$ cat src/rtl/fetch_pkg.sv
// rtl/fetch_pkg.sv - shared types and constants for the fetch stage
//
// Purpose : fetch queue entry layout, PC step sizes, reset PC default and
//           the instruction formatting helper used before enqueue.
// Ports   : none (package).
package fetch_pkg;

    localparam logic [63:0] RESET_PC_DEFAULT = 64'h0000_0000_0000_1000;
    localparam logic [63:0] INST_STEP_C      = 64'd2;
    localparam logic [63:0] INST_STEP_W      = 64'd4;

    typedef struct packed {
        logic [63:0] pc;
        logic [31:0] inst;
        logic        comp;
    } fetch_entry_t;

    // Compressed instructions only carry 16 meaningful bits; the upper half
    // from instcache belongs to the next instruction and must not leak out.
    function automatic logic [31:0] fmt_inst(input logic [31:0] raw, input logic comp);
        return comp ? {16'h0000, raw[15:0]} : raw;
    endfunction

endpackage

$ cat src/rtl/inst_fetch_if.sv
// rtl/inst_fetch_if.sv - instcache, redirect and decode-side signals of the fetch stage
//
// Purpose : bundles the fetch stage's bus signals.
// Modports: master - the fetch stage (drives pc and the fq_* head/occupancy)
//           slave  - the environment (instcache, redirect source, decode)
// Signals : pc, inst_valid, inst_comp, inst, redirect_valid, redirect_pc,
//           fq_valid, fq_ready, fq_pc, fq_inst, fq_comp, fq_count.
interface inst_fetch_if #(
    parameter int DEPTH = 4
);
    logic [63:0]            pc;
    logic                   inst_valid;
    logic                   inst_comp;
    logic [31:0]            inst;
    logic                   redirect_valid;
    logic [63:0]            redirect_pc;
    logic                   fq_valid;
    logic                   fq_ready;
    logic [63:0]            fq_pc;
    logic [31:0]            fq_inst;
    logic                   fq_comp;
    logic [$clog2(DEPTH):0] fq_count;

    modport master (
        output pc, fq_valid, fq_pc, fq_inst, fq_comp, fq_count,
        input  inst_valid, inst_comp, inst, redirect_valid, redirect_pc, fq_ready
    );

    modport slave (
        input  pc, fq_valid, fq_pc, fq_inst, fq_comp, fq_count,
        output inst_valid, inst_comp, inst, redirect_valid, redirect_pc, fq_ready
    );

endinterface

$ cat src/rtl/fetch_queue.sv
// rtl/fetch_queue.sv - in-order FIFO of fetch entries with flush
//
// Purpose : DEPTH-entry synchronous FIFO; head is read straight from storage.
// Ports   : clk, rst_n        clock, async active-low reset
//           push, pop, flush  enqueue / dequeue / discard all entries
//           din, dout         entry in / head entry out
//           valid, full       head valid / no free slot
//           count             occupancy
module fetch_queue
    import fetch_pkg::*;
#(
    parameter int DEPTH = 4
) (
    input  logic                   clk,
    input  logic                   rst_n,
    input  logic                   push,
    input  logic                   pop,
    input  logic                   flush,
    input  fetch_entry_t           din,
    output fetch_entry_t           dout,
    output logic                   valid,
    output logic                   full,
    output logic [$clog2(DEPTH):0] count
);

    localparam int AW = $clog2(DEPTH);
    localparam int CW = AW + 1;

    fetch_entry_t   mem_q [DEPTH];
    logic [AW-1:0]  wr_q, wr_d;
    logic [AW-1:0]  rd_q, rd_d;
    logic [CW-1:0]  count_q, count_d;
    logic           do_push;
    logic           do_pop;

    assign valid   = (count_q != '0);
    assign full    = (count_q == CW'(DEPTH));
    assign do_pop  = pop & valid;
    // A pop in the same cycle frees the slot, so a full queue still accepts.
    assign do_push = push & (~full | do_pop);

    assign dout  = mem_q[rd_q];
    assign count = count_q;

    // DEPTH is a power of two, so natural pointer overflow is modulo DEPTH.
    always_comb begin
        wr_d    = wr_q;
        rd_d    = rd_q;
        count_d = count_q;
        if (flush) begin
            wr_d    = '0;
            rd_d    = '0;
            count_d = '0;
        end else begin
            if (do_push) wr_d = wr_q + 1'b1;
            if (do_pop)  rd_d = rd_q + 1'b1;
            case ({do_push, do_pop})
                2'b10:   count_d = count_q + 1'b1;
                2'b01:   count_d = count_q - 1'b1;
                default: count_d = count_q;
            endcase
        end
    end

    always_ff @(posedge clk or negedge rst_n) begin
        if (!rst_n) begin
            wr_q    <= '0;
            rd_q    <= '0;
            count_q <= '0;
            for (int i = 0; i < DEPTH; i++) begin
                mem_q[i] <= '0;
            end
        end else begin
            wr_q    <= wr_d;
            rd_q    <= rd_d;
            count_q <= count_d;
            if (do_push && !flush) begin
                mem_q[wr_q] <= din;
            end
        end
    end

endmodule

$ cat src/rtl/inst_fetch.sv
// rtl/inst_fetch.sv - fetch stage: PC register, push/redirect control, fetch queue
//
// Purpose : owns the fetch PC, enqueues instcache hits for decode and
//           handles redirects (flush + PC reload).
// Ports   : clk    clock
//           rst_n  async active-low reset
//           bus    inst_fetch_if.master (pc to instcache, inst_* from it,
//                  redirect_*, fq_* handshake toward decode)
module inst_fetch
    import fetch_pkg::*;
#(
    parameter logic [63:0] RESET_PC = RESET_PC_DEFAULT,
    parameter int          DEPTH    = 4
) (
    input  logic          clk,
    input  logic          rst_n,
    inst_fetch_if.master  bus
);

    logic [63:0]  pc_q, pc_d;
    logic         pop;
    logic         push;
    logic         full;
    logic         head_valid;
    fetch_entry_t entry;
    fetch_entry_t head;

    assign pop  = head_valid & bus.fq_ready;
    // A redirect cycle's fetch result belongs to the wrong path; never enqueue it.
    assign push = bus.inst_valid & ~bus.redirect_valid & (~full | pop);

    assign entry.pc   = pc_q;
    assign entry.inst = fmt_inst(bus.inst, bus.inst_comp);
    assign entry.comp = bus.inst_comp;

    // PC only moves on push or redirect, so instcache sees a stable address
    // for the whole duration of a refill.
    always_comb begin
        pc_d = pc_q;
        if (bus.redirect_valid) begin
            pc_d = {bus.redirect_pc[63:1], 1'b0};
        end else if (push) begin
            pc_d = pc_q + (bus.inst_comp ? INST_STEP_C : INST_STEP_W);
        end
    end

    always_ff @(posedge clk or negedge rst_n) begin
        if (!rst_n) begin
            pc_q <= RESET_PC;
        end else begin
            pc_q <= pc_d;
        end
    end

    fetch_queue #(
        .DEPTH (DEPTH)
    ) u_fq (
        .clk   (clk),
        .rst_n (rst_n),
        .push  (push),
        .pop   (pop),
        .flush (bus.redirect_valid),
        .din   (entry),
        .dout  (head),
        .valid (head_valid),
        .full  (full),
        .count (bus.fq_count)
    );

    assign bus.pc       = pc_q;
    assign bus.fq_valid = head_valid;
    assign bus.fq_pc    = head.pc;
    assign bus.fq_inst  = head.inst;
    assign bus.fq_comp  = head.comp;

endmodule

$ cat src/flat_wrapper.sv
// flat-port wrapper written by rule: the top's interface ports become plain ports
module inst_fetch_flat import fetch_pkg::*;
#(
    parameter logic [63:0] RESET_PC = RESET_PC_DEFAULT,
    parameter int          DEPTH    = 4
)
  (clk, rst_n, bus_pc, bus_fq_valid, bus_fq_pc, bus_fq_inst, bus_fq_comp, bus_fq_count, bus_inst_valid, bus_inst_comp, bus_inst, bus_redirect_valid, bus_redirect_pc, bus_fq_ready);
  inst_fetch_if #(.DEPTH(DEPTH)) bus_i ();
  input  logic clk;
  input  logic rst_n;
  output wire logic [$bits(bus_i.pc)-1:0] bus_pc;
  output wire logic [$bits(bus_i.fq_valid)-1:0] bus_fq_valid;
  output wire logic [$bits(bus_i.fq_pc)-1:0] bus_fq_pc;
  output wire logic [$bits(bus_i.fq_inst)-1:0] bus_fq_inst;
  output wire logic [$bits(bus_i.fq_comp)-1:0] bus_fq_comp;
  output wire logic [$bits(bus_i.fq_count)-1:0] bus_fq_count;
  input wire logic [$bits(bus_i.inst_valid)-1:0] bus_inst_valid;
  input wire logic [$bits(bus_i.inst_comp)-1:0] bus_inst_comp;
  input wire logic [$bits(bus_i.inst)-1:0] bus_inst;
  input wire logic [$bits(bus_i.redirect_valid)-1:0] bus_redirect_valid;
  input wire logic [$bits(bus_i.redirect_pc)-1:0] bus_redirect_pc;
  input wire logic [$bits(bus_i.fq_ready)-1:0] bus_fq_ready;
  assign bus_pc = bus_i.pc;
  assign bus_fq_valid = bus_i.fq_valid;
  assign bus_fq_pc = bus_i.fq_pc;
  assign bus_fq_inst = bus_i.fq_inst;
  assign bus_fq_comp = bus_i.fq_comp;
  assign bus_fq_count = bus_i.fq_count;
  assign bus_i.inst_valid = bus_inst_valid;
  assign bus_i.inst_comp = bus_inst_comp;
  assign bus_i.inst = bus_inst;
  assign bus_i.redirect_valid = bus_redirect_valid;
  assign bus_i.redirect_pc = bus_redirect_pc;
  assign bus_i.fq_ready = bus_fq_ready;
  inst_fetch #(.RESET_PC(RESET_PC), .DEPTH(DEPTH)) u_core (.clk(clk), .rst_n(rst_n), .bus(bus_i));
endmodule
$ cat config.mk
export PLATFORM = asap7
export DESIGN_NAME = inst_fetch_flat
export DESIGN_NICKNAME = d
export VERILOG_FILES = /design/src/rtl/fetch_pkg.sv /design/src/rtl/inst_fetch_if.sv /design/src/rtl/fetch_queue.sv /design/src/rtl/inst_fetch.sv /design/src/flat_wrapper.sv
export SDC_FILE = /design/constraint.sdc
export NUM_CORES = 1
export LEC_CHECK = 0
export ABC_AREA = 1
export BUFFER_PORTS_ARGS = -buffer_cell BUFx2_ASAP7_75t_R
export CORE_UTILIZATION = 56
export CORNER = WC
export CTS_BUF_LIST = BUFx16f_ASAP7_75t_R
export CTS_CLUSTER_DIAMETER = 8
export CTS_CLUSTER_SIZE = 8
export DETAILED_ROUTE_END_ITERATION = 7
export PLACE_DENSITY_LB_ADDON = 0.25
export SYNTH_ARGS = -nofsm -noshare
export SYNTH_HDL_FRONTEND = slang
export SYNTH_HIERARCHICAL = 1
export SYNTH_MINIMUM_KEEP_SIZE = 0
export SYNTH_SLANG_ARGS = --single-unit
$ cat constraint.sdc
# times in ps, capacitances in fF
create_clock -name clk -period 919 [get_ports clk]
set_input_delay 45.95 -clock clk [delete_from_list [all_inputs] [get_ports clk]]
set_output_delay 45.95 -clock clk [all_outputs]
set_load 10 [all_outputs]
==> results of run 1 <==
report_power, final:
group	total (mW)	switching [mW]	internal, mW
combinational	0.927	0.601	0.323
sequential	0.728	0.105	0.623
clock	0.616	0.211	0.404
state kept, by name, indices dropped and copies added, names as in the netlist:
| register | flops |
|---|---|
| u_core/u_fq/count | 3 |
| u_core/u_fq/rd_q | 2 |
| u_core/u_fq/wr_q | 2 |
| u_core/u_fq/mem_q | 388 |
| u_core/bus.pc | 63 |
layer usage:
layer	vias up	wire, um
M2	15200	2930
M3	1984	4390
M5	0	191
M6	0	0
M1	9440	-
M4	215	1060
M7	-	0
placed cells by master (no fill, tap or decap), types with 2 or more instances in the layout:
cell	netlist	final
NAND2x2	9	9
OAI21x1	248	248
AOI22x1	27	27
BUFx8	0	2
NOR3x1	3	3
BUFx3	44	12
AND2x2	42	42
OA21x2	200	200
INVx8	0	3
AOI21x1	19	19
TIELOx1	1	5
BUFx6f	20	10
TIEHIx1	2	458
BUFx5	0	15
AO221x1	5	5
OR3x1	4	4
NOR2x2	7	7
DFFASRHQNx1	458	458
NAND2x1	576	576
BUFx16f	0	69
CKINVDCx11	0	2
AND4x1	5	5
INVx1	93	90
INVx4	0	2
OR4x1	4	4
AO22x1	31	31
NAND3x1	11	11
INVx2	4	7
BUFx2	161	400
AO21x1	428	428
XOR2x2	24	24
NOR2x1	114	114
AND3x1	10	10
synthesized netlist by cell type:
cell type / instances / area [sq um]
XNOR2x2: 1 / 0.160
BUFx2: 161 / 11.7
OAI21x1: 248 / 28.9
OR3x1: 4 / 0.350
XOR2x1: 1 / 0.175
BUFx12f: 8 / 2.10
AND4x1: 5 / 0.510
AOI21x1: 19 / 2.22
OA21x2: 200 / 20.4
OR4x1: 4 / 0.408
TIELOx1: 1 / 0.0437
NAND2x2: 9 / 1.31
TIEHIx1: 2 / 0.0875
XOR2x2: 24 / 3.85
AO21x1: 428 / 37.4
NAND3x1: 11 / 1.76
AO221x1: 5 / 0.729
AO21x2: 1 / 0.102
NOR2x1: 114 / 9.97
NOR2x2: 7 / 1.02
INVx1: 93 / 4.07
AND3x1: 10 / 0.875
BUFx3: 44 / 3.85
NOR3x1: 3 / 0.481
BUFx4f: 4 / 0.467
OR2x2: 1 / 0.0875
AND2x4: 1 / 0.146
INVx2: 4 / 0.233
DFFASRHQNx1: 458 / 174
BUFx6f: 20 / 2.92
AO22x1: 31 / 4.07
AOI22x1: 27 / 3.94
AND2x2: 42 / 3.67
NAND2x1: 576 / 50.4
final timing paths:
path | from | end | slack [ps]
worst max-delay path | u_core/u_fq/count[0] | u_core/u_fq/mem_q[262] | 160
worst min-delay path | bus_inst[1] | u_core/u_fq/mem_q[196] | 7
worst max register to register | u_core/u_fq/count[0] | u_core/u_fq/mem_q[262] | 160
worst min register to register | u_core/u_fq/mem_q[203] | u_core/u_fq/mem_q[203] | 81
max in group asynchronous | rst_n | u_core/u_fq/mem_q[76] | 725
min in group asynchronous | rst_n | u_core/bus.pc[12] | 12
area by class of cell:
type	instances	area share
tie cells	463	0.0465
multi-input cells	1772	0.397
inverters	97	0.0101
repair buffers	439	0.0775
well taps	238	0.0159
clock inverters	7	0.00301
clock buffers	69	0.0508
flip-flops and latches	458	0.399
worst reg2reg max path, stage delays in order, from the launching register on:
cell and delay (ps):
DFFASRHQNx1 132, AND2x2 62, NAND2x1 21, AND2x2 44
OAI21x1 38, NOR2x1 30, INVx1 28, AOI21x1 62
AND4x1 72, BUFx6f 63, NAND2x1 140, OAI21x1 20
kinds of logic (layout without fill, tap and decap cells):
kind of cell | Yosys count | in the layout | share of synthesized area
compound gates | 959 | 959 | 0.263
simple gates | 787 | 787 | 0.191
flops | 458 | 458 | 0.467
buf+inv | 334 | 612 | 0.0682
xor+xnor | 26 | 26 | 0.0112
other cells | 3 | 463 | 0.000353
==> results.txt, run 1 <==
Placed cells = 3341
RePlAce Congestion = 0.578
FF/Latch Area = 174 sq um
Status = complete, but fails checks
# Post-CTS Setup Buffers = 0
Initial Utilization = 0.564
Die X = 27.8 um
Vias in the first global route = 24400
First-pass GRT wire length = 13300 um
Number of buffers added on ports = 264
# H-tree levels = 3
Wire length per cell = 2.42 um
Routed via count = 26800
#FFs+latches synth = 458
WP buf/inv = 2
Final number of hold-violating endpoints = 0
Finished Layout Cells = 3543
Minimum clock period = 759 ps
Seq/Total Area, Yosys = 0.467
Worst endpoint required time = 982 ps
WS Path Type = reg -> reg
GRT M4 Usage = 0.0347
IR drop worst, VDD = 2.57 mV
LEAKAGE = 4330 nW
CTS root buffer = BUFx16f
Vias per cell = 7.56
M2 Usage GRT = 0.312
Mapped Cells = 2567
Setup-failing EPs final = 0
CTS Hold Bufs = 126
Drt pass-1 iters = 6
Critical path arrival = 822 ps
I/O pin total = 267
ANT cells = 0
Gr busiest metal = M2
CORE AREA = 659 sq um
CTS Sinks = 458
Delay-heaviest family, CP = simple AND/OR/NAND/NOR gates
Synth unique cells = 34
Area grow syn2layout = 17.0%
Num CTS Buffers = 67
Critical path launch point type = register
Final instance area = 435 sq um
Critical Path Sink Type = register
Final worst slack = 160 ps
Worst-path maximum fanout = 67
Final hold slack = 7.31 ps
Max clock buf depth = 3
Unrepaired setup endpoints after global routing = false
Pwr per Cell Area = 5220 nW/um^2
Place WS = 189 ps
Setup Skew = 15.7 ps
Share of layout cells above drive strength 1 = 0.244
Cell Area, Synth = 372 sq um
Fmax = 1320 MHz
Tot GR Track Use = 0.132
Dpl hpwl = 5700 um
Cell Chain, Critical Path = AND2x2 > NAND2x1 > AND2x2 > OAI21x1 > NOR2x1 > INVx1 > AOI21x1 > AND4x1 > BUFx6f > NAND2x1 > OAI21x1
Max-Cap Viols = 0
DRT Wirelength = 8570 um
Clk Latency, worst-skew pair = 117 ps
Die H = 27.8 um
Multi-input logic area = 173 sq um
Fin. max-slew vios = 18
Iteration-0 DRC Markers = 704
Worst-margin pin slew = 333 ps
Final core occ = 0.660
Slowest-stage cell, CP = DFFASRHQNx1
Die ar. = 772 sq um
Antenna viol nets, final = 0
Largest net degree at the start of global routing = 83
Final nets = 3400
Num rows = 95
Failing checks = slew limit
Area after DPL = 403 sq um
Synthesis Warnings = 34
CTS tree = built
Hold Path Cell Cnt = 4
CP peak stage delay = 132 ps
WP depth = 11
M3 Use GR = 0.279
Reg2reg path depth = 11
Setup tns final = 0 ps
Slew margin rel. = -0.0406
Worst-path clk slew = 14 ps
Min-Delay Path Class = in -> reg
Post-Syn Area per Cell = 0.145 sq um
Grt ovf = 0
DRC viols = 0
Total power draw = 2.27 mW
Filler cell count = 3299
Period utilisation layout = 0.826
No activity file was read; power rests on OpenSTA's default activity.
==> inputs of run 2 (changes only) <==
Settings changed: CORE_UTILIZATION 56 to 55.
Clock period 919 ps to 665 ps, I/O delays scaled along.
==> results.txt, run 2 (synthesis gave the netlist of run 1 again) <==
I/O pin total = 267
Worst-path maximum fanout = 22
Initial Utilization = 0.553
Reg with most FFs = u_core/u_fq/mem_q
Tot GR Track Use = 0.130
Number of buffers added on ports = 264
Slowest-stage cell, CP = DFFASRHQNx1
WS Path Type = reg -> reg
Final nets = 3471
Max reg flops = 388
Min-Delay Path Class = in -> async
Slew margin rel. = 0.158
# H-tree levels = 3
Area after DPL = 418 sq um
Setup-failing EPs final = 0
Dpl hpwl = 5890 um
Final number of hold-violating endpoints = 0
LEAKAGE = 4640 nW
Final core occ = 0.672
Worst-margin pin slew = 270 ps
DRC viols = 0
Die X = 28.0 um
Drt pass-1 iters = 5
CP peak stage delay = 116 ps
Total power draw = 3.16 mW
DRT Wirelength = 8590 um
Critical path arrival = 717 ps
Most frequent cells in the layout = DFFASRHQNx1 (458), TIEHIx1 (458), BUFx2 (444)
Fmax = 1540 MHz
Period utilisation layout = 0.975
Status = finished, final reports clean
Fin. max-slew vios = 0
Die ar. = 785 sq um
RR Startpoint = u_core/u_fq/count[1]
Cell Chain, Critical Path = AND2x2 > NAND2x2 > AND2x4 > OAI21x1 > NOR2x1 > INVx5 > AOI21x1 > AND4x1 > BUFx6f > BUFx6f > NAND2x1 > OAI21x1
Final hold slack = 2.63 ps
Largest net degree at the start of global routing = 99
IR drop worst, VDD = 3.76 mV
ANT cells = 0
Iteration-0 DRC Markers = 574
Final worst slack = 16.4 ps
Die H = 28.0 um
Grt ovf = 0
Setup Skew = 10.3 ps
RePlAce Congestion = 0.578
Critical path launch point type = register
Num CTS Buffers = 67
Minimum clock period = 649 ps
Area grow syn2layout = 21.5%
CTS tree = built
Routed via count = 26900
Vias per cell = 7.44
Worst endpoint required time = 734 ps
Place WS = 18.9 ps
Antenna viol nets, final = 0
Setup tns final = 0 ps
Pwr per Cell Area = 6990 nW/um^2
CTS Sinks = 458
CTS root buffer = BUFx16f
Setup crit end = u_core/u_fq/mem_q[207]
Setup crit start = u_core/u_fq/count[1]
Share of layout cells above drive strength 1 = 0.311
Max-Cap Viols = 0
# Post-CTS Setup Buffers = 0
CORE AREA = 673 sq um
Reg2Reg Setup Slack = 16 ps
Num rows = 96
Worst-path clk slew = 13 ps
Placed cells = 3388
Vias in the first global route = 24800
First-pass GRT wire length = 13400 um
Critical Path Sink Type = register
Final instance area = 452 sq um
Clk Latency, worst-skew pair = 110 ps
Reg2reg end = u_core/u_fq/mem_q[207]
Unrepaired setup endpoints after global routing = true
Max clock buf depth = 3
Reg2reg path depth = 12
Finished Layout Cells = 3616
Wire length per cell = 2.37 um
==> run 2: how the worst min path moves through the flow <==
stage / to / cells past startpoint / slack (ps)
2_1_floorplan: u_core/bus.pc[12] / 0 / -10
3_3_place_gp: u_core/u_fq/mem_q[27] / 1 / 62
3_5_place_dp: u_core/u_fq/mem_q[27] / 1 / 64
4_1_cts: u_core/bus.pc[36] / 5 / 0.2
5_1_grt: u_core/u_fq/mem_q[27] / 3 / 3
6_report: u_core/u_fq/mem_q[27] / 3 / 3
==> run 2: power by group <==
| group | internal [mW] | switching (mW) |
|---|---|---|
| logic | 0.459 | 0.842 |
| registers | 0.861 | 0.145 |
| clock network | 0.569 | 0.280 |
==> run 2: final cells by class <==
cell class	count	area (sq um)
Fill cell	3244	221
Multi-Input combinational cell	1772	183
Sequential cell	458	174
Timing Repair Buffer	510	40.8
Clock buffer	71	22.8
Tie cell	463	20.3
Tap cell	241	7.03
Inverter	97	4.46
Clock inverter	4	0.306
==> run 2: worst max-delay path: cells and delay by family, from the launching register on <==
| kind | cells | cell delay, ps |
|---|---|---|
| simple gates | 6 | 255 |
| buf+inv | 3 | 135 |
| flops | 1 | 116 |
| compound gates | 3 | 85 |
==> run 2: what timing repair did <==
action,4_1_cts,5_1_grt
hold buffers,153,0
endpoints found under the setup margin,0,20
endpoints found under the hold margin,257,0
==> run 2: routing by layer <==
metal | vias up | track usage | wire, um
M7 | - | 0 | 0
M6 | 0 | 0 | 0
M5 | 0 | 0.0281 | 236
M4 | 247 | 0.0312 | 1010
M3 | 1980 | 0.271 | 4380
M2 | 15100 | 0.310 | 2960
M1 | 9580 | - | -
==> inputs of run 3 (changes only) <==
Settings changed: CORE_ASPECT_RATIO from default to 1.2, CORE_UTILIZATION 55 to 56, PLACE_DENSITY from default to 0.79, PLACE_DENSITY_LB_ADDON 0.25 to default.
Clock period 665 ps to 610 ps, I/O delays scaled along.
==> results.txt, run 3 (synthesis gave the netlist of run 1 again) <==
Status = finished, final reports clean
Setup Skew = 10.8 ps
Worst endpoint required time = 580 ps
Slew margin rel. = 0.0883
DRT Wirelength = 8730 um
Tot GR Track Use = 0.135
Pwr per Cell Area = 7590 nW/um^2
CTS Sinks = 458
Num rows = 104
Largest net degree at the start of global routing = 95
I/O pin total = 267
Most common cell after layout, fill and taps aside = BUFx2
Drt pass-1 iters = 4
DRC viols = 0
Most common cell on crit path = AO21x1
Max-Cap Viols = 0
Num CTS Buffers = 67
Most frequent cells in the layout = BUFx2 (462), DFFASRHQNx1 (458), TIEHIx1 (458)
Final nets = 3513
Final instance area = 455 sq um
Critical Path Sink Type = primary output
Worst-path clk slew = 14 ps
Fin. max-slew vios = 0
LEAKAGE = 4730 nW
Critical path launch point type = register
WS Path Type = reg -> out
IR drop worst, VDD = 3.34 mV
Area after DPL = 419 sq um
Routed via count = 27300
RePlAce Congestion = 0.579
Reg with most FFs = u_core/u_fq/mem_q
CORE AREA = 660 sq um
Period utilisation layout = 0.993
Iteration-0 DRC Markers = 438
Cell Chain, Critical Path = BUFx5 > AO21x1 > AO21x1 > NAND2x1 > BUFx2
Dpl hpwl = 6130 um
Critical path arrival = 575 ps
Die H = 30.2 um
WP buf/inv = 2
Total power draw = 3.46 mW
Slowest-stage cell, CP = DFFASRHQNx1
Max reg flops = 388
Unrepaired setup endpoints after global routing = true
Minimum clock period = 606 ps
Antenna viol nets, final = 0
ANT cells = 0
CP peak stage delay = 116 ps
Number of buffers added on ports = 264
First-pass GRT wire length = 13600 um
# H-tree levels = 3
Worst-margin pin slew = 292 ps
Wire length per cell = 2.41 um
Share of layout cells above drive strength 1 = 0.320
Setup tns final = 0 ps
Vias in the first global route = 25300
Delay-heaviest family, CP = buffers and inverters
Initial Utilization = 0.564
Die X = 25.5 um
Vias per cell = 7.52
CTS root buffer = BUFx16f
Max clock buf depth = 3
Worst-path maximum fanout = 77
Die ar. = 772 sq um
Min-Delay Path Class = in -> reg
Final number of hold-violating endpoints = 0
Clk Latency, worst-skew pair = 113 ps
Setup-failing EPs final = 0
Fmax = 1650 MHz
CTS tree = built
Area grow syn2layout = 22.4%
Grt ovf = 0
[run 3: layer usage]
metal  wire [um]  share of wire  up-vias  track usage
M6             0              0        0            0
M3          4620           0.53     2108        0.293
M7             0              0        -            0
M5           234          0.027        2       0.0294
M2          2820           0.32    15300        0.309
M4          1050           0.12      237       0.0297
M1             -              -     9665            -
[run 3: stage by stage]
stage          instances  hold slack [ps]  setup slack, ps   util
6_report            3626             7.00             4.05  0.690
5_1_grt             3626             2.64            -2.60  0.690
4_1_cts             3625            0.243             9.63  0.690
3_5_place_dp        3374             55.9             4.29  0.635
3_3_place_gp        3374             56.0             16.6  0.635
2_1_floorplan       3027            -12.3             -115      -
[run 3: report_power, final]
group | total [mW] | internal, mW | switching (mW)
clock | 0.918 | 0.601 | 0.317
sequential | 1.10 | 0.938 | 0.158
combinational | 1.44 | 0.509 | 0.929
[run 3: timing repair]
action / CTS / global route
hold buffers: 174 / 1
setup endpoints to repair: 40 / 73
endpoints found under the hold margin: 248 / 2
setup buffers: 1 / 0
[run 3: final timing paths]
path	startpoint	slack [ps]	end	cells past startpoint
max in group asynchronous	rst_n	445	u_core/bus.pc[12]	4
max	u_core/u_fq/rd_q[0]	4	bus_fq_pc[25]	5
min reg2reg	u_core/u_fq/mem_q[302]	80	u_core/u_fq/mem_q[302]	1
max reg2reg	u_core/u_fq/count[0]	18	u_core/u_fq/mem_q[340]	13
min in group asynchronous	rst_n	24	u_core/u_fq/mem_q[30]	4
min	bus_redirect_valid	7	u_core/bus.pc[7]	2
[run 3: layout make-up]
type | instances | area (sq um)
fillers | 3039 | 204
multi-input cells | 1772 | 183
flip-flops and latches | 458 | 174
repair buffers | 552 | 44.8
clock buffers | 68 | 21.8
tie cells | 463 | 20.3
well taps | 208 | 6.07
inverters | 97 | 4.46
clock inverters | 8 | 1.24
